## src/rtl/bpsk_modulator.sv

```systemverilog
// bpsk_modulator: serializes one DATA_W-bit word MSB-first onto a BPSK carrier.
// Each bit spans one full carrier period of 2^SPB_LOG2 output samples, and one
// sample is produced per out_strobe tick. While no frame is running the output is silence.
// Optional feature macro: BPSK_PREAMBLE_EN adds a 4-bit 1,0,1,0 sync preamble
// (state SYNC) ahead of the data bits.

module bpsk_modulator #(
  parameter int unsigned DATA_W   = 24,
  parameter int unsigned SPB_LOG2 = 3,
  parameter int unsigned AMP      = 4194304
) (
  input  logic              CLOCK_50,
  input  logic              reset_n,
  input  logic              in_valid,
  output logic              in_ready,
  input  logic [DATA_W-1:0] in_data,
  input  logic              out_strobe,
  output logic [DATA_W-1:0] out_data,
  output logic              out_valid
);

  localparam int unsigned PH_W  = SPB_LOG2;
  localparam int unsigned SPB   = 1 << SPB_LOG2;
  localparam int unsigned BIT_W = (DATA_W > 4) ? $clog2(DATA_W) : 2;

  // Carrier magnitudes: H approximates AMP*sin(45deg) using 181/256.
  localparam longint unsigned H_L  = (64'(AMP) * 64'd181) >> 8;
  localparam logic [DATA_W-1:0] C_AMP  = DATA_W'(AMP);
  localparam logic [DATA_W-1:0] C_H    = DATA_W'(H_L);
  localparam logic [DATA_W-1:0] C_NAMP = DATA_W'(0) - C_AMP;
  localparam logic [DATA_W-1:0] C_NH   = DATA_W'(0) - C_H;

`ifdef BPSK_PREAMBLE_EN
  localparam int unsigned SYNC_BITS = 4;
  typedef enum logic [1:0] {
    IDLE = 2'd0,
    SYNC = 2'd1,
    DATA = 2'd2
  } state_t;
`else
  typedef enum logic [1:0] {
    IDLE = 2'd0,
    DATA = 2'd2
  } state_t;
`endif

  state_t            state;
  state_t            state_nxt;
  logic [DATA_W-1:0] shift_reg;
  logic [PH_W-1:0]   phase_cnt;
  logic [BIT_W-1:0]  bit_cnt;

  logic              capture;
  logic              busy;
  logic              phase_last;
  logic              bit_last;
  logic              cur_bit;
  logic [2:0]        tbl_idx;
  logic [DATA_W-1:0] carrier;
  logic [DATA_W-1:0] sample;

  assign in_ready   = (state == IDLE);
  assign capture    = in_valid && in_ready;
  assign phase_last = (phase_cnt == PH_W'(SPB - 1));

  // Top three phase bits select one of eight carrier points per period.
  assign tbl_idx = phase_cnt[PH_W-1 -: 3];

  // State register.
  always_ff @(posedge CLOCK_50 or negedge reset_n) begin
    if (!reset_n) begin
      state <= IDLE;
    end else begin
      state <= state_nxt;
    end
  end

  // Next-state, current bit and last-bit decode.
  always_comb begin
    state_nxt = state;
    busy      = 1'b0;
    cur_bit   = 1'b0;
    bit_last  = 1'b0;
    case (state)
      IDLE: begin
        if (capture) begin
`ifdef BPSK_PREAMBLE_EN
          state_nxt = SYNC;
`else
          state_nxt = DATA;
`endif
        end
      end
`ifdef BPSK_PREAMBLE_EN
      SYNC: begin
        busy     = 1'b1;
        cur_bit  = ~bit_cnt[0];
        bit_last = (bit_cnt == BIT_W'(SYNC_BITS - 1));
        if (out_strobe && phase_last && bit_last) begin
          state_nxt = DATA;
        end
      end
`endif
      DATA: begin
        busy     = 1'b1;
        cur_bit  = shift_reg[DATA_W-1];
        bit_last = (bit_cnt == BIT_W'(DATA_W - 1));
        if (out_strobe && phase_last && bit_last) begin
          state_nxt = IDLE;
        end
      end
      default: begin
        state_nxt = IDLE;
      end
    endcase
  end

  // Carrier lookup for the current phase point.
  always_comb begin
    carrier = '0;
    case (tbl_idx)
      3'd0:    carrier = '0;
      3'd1:    carrier = C_H;
      3'd2:    carrier = C_AMP;
      3'd3:    carrier = C_H;
      3'd4:    carrier = '0;
      3'd5:    carrier = C_NH;
      3'd6:    carrier = C_NAMP;
      3'd7:    carrier = C_NH;
      default: carrier = '0;
    endcase
  end

  // A zero bit inverts the carrier (180 degree phase shift).
  assign sample = cur_bit ? carrier : (DATA_W'(0) - carrier);

  // Word capture, phase counter and bit counter.
  always_ff @(posedge CLOCK_50 or negedge reset_n) begin
    if (!reset_n) begin
      shift_reg <= '0;
      phase_cnt <= '0;
      bit_cnt   <= '0;
    end else if (capture) begin
      shift_reg <= in_data;
      phase_cnt <= '0;
      bit_cnt   <= '0;
    end else if (busy && out_strobe) begin
      phase_cnt <= phase_cnt + PH_W'(1);
      if (phase_last) begin
        if (state == DATA) begin
          shift_reg <= {shift_reg[DATA_W-2:0], 1'b0};
        end
        if (bit_last) begin
          bit_cnt <= '0;
        end else begin
          bit_cnt <= bit_cnt + BIT_W'(1);
        end
      end
    end
  end

  // Output sample register, updated only on strobes.
  always_ff @(posedge CLOCK_50 or negedge reset_n) begin
    if (!reset_n) begin
      out_data  <= '0;
      out_valid <= 1'b0;
    end else if (out_strobe) begin
      if (busy) begin
        out_data  <= sample;
        out_valid <= 1'b1;
      end else begin
        out_data  <= '0;
        out_valid <= 1'b0;
      end
    end
  end

endmodule

```

## config.mk

```make
export PLATFORM = asap7
export DESIGN_NAME = bpsk_modulator
export DESIGN_NICKNAME = d
export VERILOG_FILES = /design/src/rtl/bpsk_modulator.sv
export SDC_FILE = /design/constraint.sdc
export NUM_CORES = 1
export LEC_CHECK = 0
export BUFFER_PORTS_ARGS = -buffer_cell BUFx2_ASAP7_75t_R
export CORE_ASPECT_RATIO = 1.25
export CORE_MARGIN = 1
export CORE_UTILIZATION = 50
export CORNER = TC
export CTS_CLUSTER_SIZE = 10
export DETAILED_ROUTE_END_ITERATION = 7
export GPL_TIMING_DRIVEN = 1
export PLACE_DENSITY_LB_ADDON = 0.2
export SLEW_MARGIN = 10
export SYNTH_ARGS = -nofsm -noshare
export SYNTH_HDL_FRONTEND = slang
export SYNTH_SLANG_ARGS = --single-unit
```

## constraint.sdc

```tcl
# times in ps, capacitances in fF
create_clock -name CLOCK_50 -period 290 [get_ports CLOCK_50]
set_clock_uncertainty 15 [all_clocks]
set_input_delay 0 -clock CLOCK_50 [delete_from_list [all_inputs] [get_ports CLOCK_50]]
set_output_delay 0 -clock CLOCK_50 [all_outputs]
set_load 0.5 [all_outputs]
```

==> run metrics, run 1 <==
number of inserted diodes=0; Relative slew margins=0.4417; area of the die=100.8 µm²; Worst EP arrival=318 ps; worst slack, placed=12.01 ps; DR WL M4=57 µm; setup slack after layout=~8.4 ps; cts bufs inserted=5; final period utilization=0.9710; M2 Wirelength=215 µm; hold crit path type=input port to async pin; crit path max fanout=14; Final nets=slightly above 400; Via density=5.652; first-pass GRT wire length=1088 µm; max reg flops=24; Root Driver=BUFx2; clk slew on worst S/H paths=35 ps; IO Count=54; Core Box Area=61.59 µm²; status=completed; Die X=around 9.2 µm; average wire per standard cell=roughly 1.4 µm; register area share after synthesis=0.4584; Final Hold Vio Count=0; Yosys cell types=27; DRC viols=0; Starting Density=0.5237; Yosys reg bits=39; global route overflow=0; crit path kind=flip-flop to flip-flop; drt pass-1 iters=4; Max Cap Violations=0; maximum root-to-sink buffer count=2; HPWL after DPL=394.1 µm; GRT Total Usage=0.08259; Worst Path Required=326 ps; violation count after the first detailed-route iteration=73; LEAKAGE=around 34 nW; Cells after Synth=226; Final ANT Viol Nets=0; row cnt=32; GP Congestion=0.5261; Int Power=0.4177 mW; IO buf count=39; Clock Latency Late Sink=between 50 and 60 ps; power density cells=14220 nW/µm²; Critical Path End Type=flip-flop; via count=2549; post-route cell area=44.43 µm²; Synth Warn #=1; CTS H-tree depth=2; Die Span Y=10.98 µm; Cell Area, Synth=32.25 µm²; setup TNS=0 ps; DR top layer=M5; share of cells above drive strength 1=0.4057; CTS sink cnt=39; actual slew at the worst max-slew pin=178.7 ps; Sw Ratio=0.3387; Post-DP Area=37.28 µm²; Sw Pwr=0.2139 mW; length of routed M3 wiring=about 340 µm; fraction of power consumed by the clock network=0.150; final WL=644 µm; syn_area_per_cell=approximately 0.14 µm²; worst vdd ir=between 3 and 4 mV; pin count of the biggest net entering global routing=40; fmax=~3.6 GHz; Period minus WS final=around 280 ps; type of origin of the critical path=flip-flop; vias in the first global route=2499; TritonCTS clock tree=done; Comb pwr share=0.419; Final Slew Violations=0; Final setup viols=0; Seq pwr share=0.432; area delta synth->final=37.75%; RSZ-0062 raised after global routing=false
-- through the flow --
| step | instances | util | hold slack, ps | power, mW |
|---|---|---|---|---|
| after CTS | 449 | 0.7176 | 1.754 | 0.6248 |
| after floorplan | 277 | - | -36.16 | 0.4791 |
| after detailed placement | 357 | 0.6054 | 7.656 | 0.5145 |
| after global routing | 451 | 0.7214 | 0.1984 | 0.6542 |
| final | 451 | 0.7214 | 1.897 | 0.6317 |
| after global placement | 357 | 0.6054 | 7.174 | 0.5107 |
-- path summary, 6_finish.rpt --
kind | start | endpoint | slack [ps] | depth (start not counted)
max | phase_cnt[1] | shift_reg[0] | 8 | 6
min | reset_n | shift_reg[0] | 2 | 4
max reg2reg | phase_cnt[1] | shift_reg[0] | 8 | 6
min reg2reg | out_data[14] | out_data[14] | 40 | 1
max in group asynchronous | reset_n | bit_cnt[2] | 214 | 4
min in group CLOCK_50 | out_strobe | out_data[14] | 2 | 5
-- Yosys cell counts --
| cell type | count | area share |
|---|---|---|
| AO22x1 | 1 | 0.0041 |
| TIELOx1 | 1 | 0.0014 |
| DFFASRHQNx1 | 39 | 0.46 |
| OA211x2 | 1 | 0.0036 |
| OR4x1 | 1 | 0.0032 |
| AOI21x1 | 24 | 0.087 |
| NAND2x1 | 4 | 0.011 |
| OR2x2 | 4 | 0.011 |
| OR3x1 | 7 | 0.019 |
| INVx4 | 1 | 0.0027 |
| NOR2x1 | 25 | 0.068 |
| XNOR2x2 | 2 | 0.0099 |
| OAI22x1 | 5 | 0.023 |
| TIEHIx1 | 1 | 0.0014 |
| BUFx6f | 2 | 0.0090 |
| NAND2x2 | 1 | 0.0045 |
| OR5x1 | 1 | 0.0036 |
| BUFx3 | 3 | 0.0081 |
| AO32x1 | 1 | 0.0036 |
| BUFx12f | 2 | 0.016 |
| INVx1 | 12 | 0.016 |
| OA21x2 | 2 | 0.0063 |
| XOR2x2 | 1 | 0.0050 |
| OAI21x1 | 7 | 0.025 |
| AO21x1 | 26 | 0.071 |
| AND3x1 | 25 | 0.068 |
| BUFx2 | 27 | 0.061 |
-- metal layers --
layer  GRT usage  vias up
M2        0.1614     1359
M1             -     1008
M4       0.02944       34
M5       0.03133        0
M6             0        0
M7             0        -
M3        0.1796      148
-- power groups by stage --
stage          combinational [mW]  sequential (mW)  clock (mW)
2_1_floorplan               0.202            0.277           0
3_3_place_gp                0.232            0.278           0
3_5_place_dp                0.237            0.278           0
4_1_cts                     0.256            0.273      0.0956
5_1_grt                     0.278            0.276       0.100
6_report                    0.264            0.273      0.0945
-- critical path, stage by stage (launching register included) --
cell	delay, ps
DFFASRHQNx1	75
OR2x2	32
OR4x1	52
NAND2x2	20
BUFx3	39
OAI22x1	19
BUFx2	22
-- cell usage in the layout, fill, tap and decap left out --
master       Yosys  final
OR2x2            4      4
OA211x2          1      1
AO22x1           1      1
OR3x1            7      7
OAI22x1          5      5
BUFx8            0      2
NOR2x1          25     25
AO21x1          26     26
OR4x1            1      1
BUFx3            3     10
NAND2x1          4      3
AO32x1           1      1
DFFASRHQNx1     39     39
XNOR2x2          2      2
AOI21x1         24     24
NAND2x2          1      2
OAI21x1          7      7
INVx4            1      1
OR5x1            1      1
TIEHIx1          1     39
INVx1           12     12
AND3x1          25     25
TIELOx1          1     14
BUFx2           27    129
XOR2x2           1      1
BUFx6f           2      3
OA21x2           2      2
-- kinds of logic after synthesis --
family / Yosys count / synth area share
DFF: 39 / 0.4584
other: 2 / 0.002712
buffers and inverters: 47 / 0.1135
AOI/OAI and AO/OA: 67 / 0.2229
and+or+nand+nor: 68 / 0.1876
xor gates and xnor gates: 3 / 0.01492
-- final cells by class --
class                      instances  area [µm²]
timing repair buffer             136       10.28
tap                               64       1.866
multi-input combinational        138       13.78
sequential                        39       14.78
tie                               53       2.318
inverter                          13      0.6124
fill                             328       17.16
clock buffer                       8      0.7873
-- repair_timing --
action | 4_1_cts | 5_1_grt
resized for setup | 0 | 1
hold buffers | 84 | 0
setup buffers | 0 | 2
endpoints found under the setup margin | 0 | 9
endpoints found under the hold margin | 75 | 0
Power figures use the tool's default switching activity.
==> run 2: changes to the inputs <==
--- a/config.mk
+++ b/config.mk
@@ -5,6 +5,7 @@
 export SDC_FILE = /design/constraint.sdc
 export NUM_CORES = 1
 export LEC_CHECK = 0
+export ABC_AREA = 1
 export BUFFER_PORTS_ARGS = -buffer_cell BUFx2_ASAP7_75t_R
 export CORE_ASPECT_RATIO = 1.25
 export CORE_MARGIN = 1
==> run 2 against run 1 <==
Against the previous run:
- the run now ends with hold timing unresolved
- area after synthesis rose by 14%
- first-iteration DRC count fell by 53%
- sequential power rose by 6%
- sequential share of layout area fell by 2.3 points
- hold slack got worse by 3.4 ps
- global-route usage fell by 0.64 points
- critical endpoint is now shift_reg[3]
==> run metrics, run 2 <==
register area share after synthesis=0.4011 (-0.05730); Reg2Reg Launch Point=state[1]; global route overflow=0 (unchanged); worst slack, placed=27.96 ps (+15.95 ps); actual slew at the worst max-slew pin=184.0 ps (+5.371 ps); crit path kind=flip-flop to flip-flop; Period minus WS final=270.7 ps (-10.84 ps); R2R cell count=6 (unchanged); first-pass GRT wire length=1121 µm (+3.0%); Synth Warn #=1 (unchanged); Crit path largest cell delay=84 ps (+9 ps); predominant post-synthesis flop cell=DFFASRHQNx1; crit path max fanout=46 (+32); placed cells=404 (+13%); Critical Path End Type=flip-flop; CP dominant cell by count=NOR2x1; pin count of the biggest net entering global routing=47 (+18%); Reg-to-Reg End=shift_reg[3]; Overall Power=0.7268 mW (+15%); share of cells above drive strength 1=0.4901 (+0.08446); setup TNS=0 ps (unchanged); register area=14.78 µm² (unchanged); area of the die=112.3 µm² (+11%); Layout Cells excl Fill=476 (+5.5%); Cells after Synth=266 (+18%); Final Slew Violations=0 (unchanged); Relative slew margins=0.4249 (-0.01678); IO buf count=39 (unchanged); LEAKAGE=37.30 nW (+9.3%); fillers=407 (+24%); Synth top area share=0.4011 (-0.05730); Yosys cell types=26 (-3.7%); CP bufs+invs=2 (unchanged); max reg flops=24 (unchanged); failing checks=hold timing; power density cells=15230 nW/µm² (+7.1%); area delta synth->final=29.51%; cts bufs inserted=5 (unchanged); number of inserted diodes=0 (unchanged); cell taking the most area after synthesis=DFFASRHQNx1; type of origin of the critical path=flip-flop; row cnt=35 (+9.4%); violation count after the first detailed-route iteration=34 (-53%); setup slack after layout=19.26 ps (+10.84 ps); Worst EP arrival=295 ps (-23 ps); Final nets=433 (+4.6%); Synth async-reset ratio=1.000 (unchanged); Final ANT Viol Nets=0 (unchanged); Final setup viols=0 (unchanged); CP max-delay cell=DFFASRHQNx1; syn_area_per_cell=0.1386 µm² (-2.9%); Starting Density=0.5123 (-0.01142); worst vdd ir=3.791 mV (+14%); fmax=3.694 GHz (+4.0%); drt pass-1 iters=3 (-1); CTS H-tree depth=2 (unchanged); Max Cap Violations=0 (unchanged); maximum root-to-sink buffer count=2 (unchanged); footprint of the multi-input gates=18.39 µm² (+33%); Cell Area, Synth=36.86 µm² (+14%); Core Box Area=71.95 µm² (+17%); Root Driver=BUFx2; average wire per standard cell=1.405 µm (-1.6%); RSZ-0062 raised after global routing=false; Hold WS=-1.477 ps (-3.374 ps); top-count cell post-synth=OA21x2; vias in the first global route=2694 (+7.8%); final WL=669 µm (+3.9%); commonest cells in the netlist=OA21x2 (48), DFFASRHQNx1 (39), NAND2x1 (38), NOR2x1 (34); Die X=9.679 µm (+5.4%); hold crit path type=input port to async pin; most frequent cells in the layout=BUFx2 (108), OA21x2 (48), DFFASRHQNx1 (39), TIEHIx1 (39), NAND2x1 (38); GP Congestion=0.5208 (-1.0%); post-CTS sizing=0 (unchanged); via count=2658 (+4.3%); Worst Path Required=315 ps (-12 ps); HPWL after DPL=453.4 µm (+15%); final period utilization=0.9336 (-0.03739); Area contributors post-synth=DFFASRHQNx1 (40%), OA21x2 (13%), NAND2x1 (9.0%); Top delay family on crit path=flip-flops; critical path, cell by cell=NAND2x2, BUFx6f, OA21x2, BUFx2, NOR2x1, NOR2x1; DRC viols=0 (unchanged); Die Span Y=11.60 µm (+5.6%); GRT Total Usage=0.07620 (-0.006390); Final Hold Vio Count=2 (+2); Yosys reg bits=39 (unchanged); Core Util, Final=0.6634 (-0.05793); flop2flop setup slack=19 ps (+11 ps); TritonCTS clock tree=done; IO Count=54 (unchanged); Via density=5.584 (-1.2%); Clock Latency Late Sink=55 ps (+2 ps); status=finished with violations; clk slew on worst S/H paths=40 ps (+5 ps); commonest non-fill, non-tap cell in the layout=BUFx2; CTS sink cnt=39 (unchanged)
## run 2: cell families after synthesis
group | after synthesis | synth area share
xor+xnor | 2 | 0.008703
other cells | 2 | 0.002373
simple gates | 104 | 0.2939
compound gates | 68 | 0.1962
flops | 39 | 0.4011
buf+inv | 51 | 0.09771
## run 2: layer usage
| layer | track usage | vias up | wire [µm] |
|---|---|---|---|
| M4 | 0.02031 | 42 | 42 |
| M1 | - | 1046 | - |
| M3 | 0.1675 | 124 | 357 |
| M7 | 0 | - | 0 |
| M6 | 0 | 0 | 0 |
| M5 | 0.02447 | 0 | 31 |
| M2 | 0.1566 | 1446 | 237 |
## run 2: area by class of cell
cell class | instances | share of cell area
flip-flops and latches | 39 | 0.3097
well taps | 70 | 0.04276
repair buffers | 111 | 0.1756
multi-input cells | 174 | 0.3852
inverters | 21 | 0.02108
clock inverters | 1 | 0.001527
clock buffers | 7 | 0.01558
tie cells | 53 | 0.04856
## run 2: power breakdown
part	total (mW)	internal, mW	switching [mW]
logic	0.338	0.181	0.157
clock network	0.0990	0.0449	0.0541
registers	0.289	0.240	0.0496
## run 2: through the flow
step           area, µm²  hold slack [ps]
2_1_floorplan      39.09           -36.16
3_3_place_gp       42.25            7.860
3_5_place_dp       42.25            8.067
4_1_cts            47.52           0.4106
5_1_grt            47.73           0.2461
6_report           47.73           -1.477
## run 2: tightest hold or removal path: stages
cell   delay [ps]
BUFx2          13
BUFx2          16
BUFx2          16
BUFx2          69
## run 2: repair_timing
action	CTS	global route
hold buffers	61	3
endpoints found under the hold margin	74	3
setup buffers	0	0
## run 2: how the worst max path moves through the flow
stage	cells after the start	start	endpoint	slack (ps)
2_1_floorplan	6	state[1]	shift_reg[16]	23
3_3_place_gp	6	state[1]	shift_reg[13]	31
3_5_place_dp	6	state[1]	shift_reg[14]	28
4_1_cts	6	state[1]	shift_reg[3]	18
5_1_grt	6	state[1]	shift_reg[0]	9
6_report	6	state[1]	shift_reg[3]	19
==> run 3: changes to the inputs <==
--- a/config.mk
+++ b/config.mk
@@ -7,6 +7,7 @@
 export LEC_CHECK = 0
 export ABC_AREA = 1
 export BUFFER_PORTS_ARGS = -buffer_cell BUFx2_ASAP7_75t_R
+export CAP_MARGIN = 10
 export CORE_ASPECT_RATIO = 1.25
 export CORE_MARGIN = 1
 export CORE_UTILIZATION = 50
@@ -15,6 +16,7 @@
 export DETAILED_ROUTE_END_ITERATION = 7
 export GPL_TIMING_DRIVEN = 1
 export PLACE_DENSITY_LB_ADDON = 0.2
+export RECOVER_POWER = 100
 export SLEW_MARGIN = 10
 export SYNTH_ARGS = -nofsm -noshare
 export SYNTH_HDL_FRONTEND = slang
==> run 3 against run 2 <==
Against the previous run:
- the run still ends with hold timing unresolved
- sequential share of layout area is 0.11 points higher
- worst setup slack lost 2.2 ps
- critical path type unchanged
- count of clock-buffer cells in the layout did not move
- hold slack about the same
- flip-flop and latch count unchanged
- critical endpoint is now shift_reg[12]
- routed wire length fell by 0.30%
==> run metrics, run 3 (synthesis results as in run 2) <==
average wire per standard cell=1.401 µm (-0.30%); power density cells=15260 nW/µm² (+0.21%); Core Util, Final=0.6610 (-0.002432); R2R cell count=6 (unchanged); CTS sink cnt=39 (unchanged); Layout Cells excl Fill=476 (unchanged); area delta synth->final=29.04%; GRT Total Usage=0.07620 (unchanged); fmax=3.663 GHz (-0.82%); TritonCTS clock tree=done; crit path max fanout=13 (-72%); Clock Latency Late Sink=55 ps (about the same); IO Count=54 (unchanged); IO buf count=39 (unchanged); CTS H-tree depth=2 (unchanged); setup slack after layout=17.02 ps (-2.238 ps); Final ANT Viol Nets=0 (unchanged); Root Driver=BUFx2; setup TNS=0 ps (unchanged); Via density=5.586 (about the same); max reg flops=24 (unchanged); LEAKAGE=36.96 nW (-0.91%); worst vdd ir=3.752 mV (-1.0%); DRC viols=0 (unchanged); maximum root-to-sink buffer count=2 (unchanged); Final Hold Vio Count=2 (unchanged); share of cells above drive strength 1=0.4852 (-0.004926); HPWL after DPL=453.4 µm (unchanged); critical path, cell by cell=NAND2x1, INVx5, AOI21x1, BUFx2, OA21x2, NOR2x2; final WL=667 µm (-0.30%); flop2flop setup slack=17 ps (-2 ps); number of inserted diodes=0 (unchanged); most frequent cells in the layout=BUFx2 (112), OA21x2 (48), NAND2x1 (39), DFFASRHQNx1 (39), TIEHIx1 (39); Final Slew Violations=0 (unchanged); clk slew on worst S/H paths=40 ps (about the same); Final setup viols=0 (unchanged); row cnt=35 (unchanged); Reg-to-Reg End=shift_reg[12]; hold crit path type=input port to async pin; placed cells=404 (unchanged); global route overflow=0 (unchanged); post-route cell area=47.56 µm² (-0.37%); Max Cap Violations=0 (unchanged); drt pass-1 iters=3 (unchanged); type of origin of the critical path=flip-flop; cts bufs inserted=5 (unchanged); Crit path largest cell delay=75 ps (-9 ps); Worst Path Required=328 ps (+13 ps); Period minus WS final=273.0 ps (+2.238 ps); pin count of the biggest net entering global routing=47 (unchanged); Starting Density=0.5123 (unchanged); Relative slew margins=0.4260 (+0.001156); Worst setup startpoint=state[1]; Die Span Y=11.60 µm (unchanged); post-CTS sizing=0 (unchanged); area of the die=112.3 µm² (unchanged); GP Congestion=0.5208 (unchanged); via count=2659 (+0.038%); commonest non-fill, non-tap cell in the layout=BUFx2; Die X=9.679 µm (unchanged); actual slew at the worst max-slew pin=183.7 ps (-0.3701 ps); Hold WS=-1.447 ps (+0.03001 ps); RSZ-0062 raised after global routing=false; status=finished with violations; CP max-delay cell=DFFASRHQNx1; crit path kind=flip-flop to flip-flop; Critical Path End Type=flip-flop; violation count after the first detailed-route iteration=36 (+5.9%); Reg2Reg Launch Point=state[1]; Overall Power=0.7256 mW (-0.16%); Final nets=433 (unchanged); CP bufs+invs=2 (unchanged); first-pass GRT wire length=1121 µm (unchanged); worst slack, placed=27.96 ps (unchanged); vias in the first global route=2694 (unchanged); hold_buf cts=61 (unchanged); Setup Buffers After CTS=0 (unchanged); Worst EP arrival=311 ps (+15 ps); Top delay family on crit path=flip-flops; Post-DP Area=42.25 µm² (unchanged); Core Box Area=71.95 µm² (unchanged); final period utilization=0.9413 (+0.007719); failing checks=hold timing
-- run 3: cell count changes in the layout (fill, tap and decap cells not counted) --
cell,delta
BUFx2,+4
BUFx3,-4
NAND2x1,+1
NAND2x2,-1
NOR2x1,+1
NOR2x2,-1
-- run 3: area by class of cell --
type                            instances  area (µm²)
Tie cell                               53       2.318
Clock buffer                            7      0.7436
Fill cell                             410       24.39
Inverter                               21       1.006
Timing Repair Buffer                  111       8.325
Clock inverter                          1     0.07290
Sequential cell                        39       14.78
Multi-Input combinational cell        174       18.27
Tap cell                               70       2.041
-- run 3: how the worst max path moves through the flow --
stage | depth (start not counted) | slack, ps | end
final | 6 | 17 | shift_reg[12]
after global routing | 6 | 6 | shift_reg[19]
after CTS | 6 | 18 | shift_reg[3]
after detailed placement | 6 | 28 | shift_reg[14]
after global placement | 6 | 31 | shift_reg[13]
after floorplan | 6 | 23 | shift_reg[16]
-- run 3: layer usage --
layer | wire length [µm] | vias to the layer above | global-route usage
M1 | - | 1046 | -
M2 | 234 | 1441 | 0.1566
M3 | 355 | 130 | 0.1675
M4 | 45 | 42 | 0.02031
M5 | 31 | 0 | 0.02447
M6 | 0 | 0 | 0
M7 | 0 | - | 0
-- run 3: where the power goes --
part,leakage (nW),switching (mW),internal [mW]
Combinational,28.7,0.157,0.180
Sequential,7.34,0.0496,0.240
Clock,0.964,0.0540,0.0449
-- run 3: worst reg2reg max path, stage delays in order (launching register included) --
cell and delay [ps]:
DFFASRHQNx1 75, NAND2x1 37, INVx5 19, AOI21x1 34, BUFx2 46, OA21x2 37
NOR2x2 9
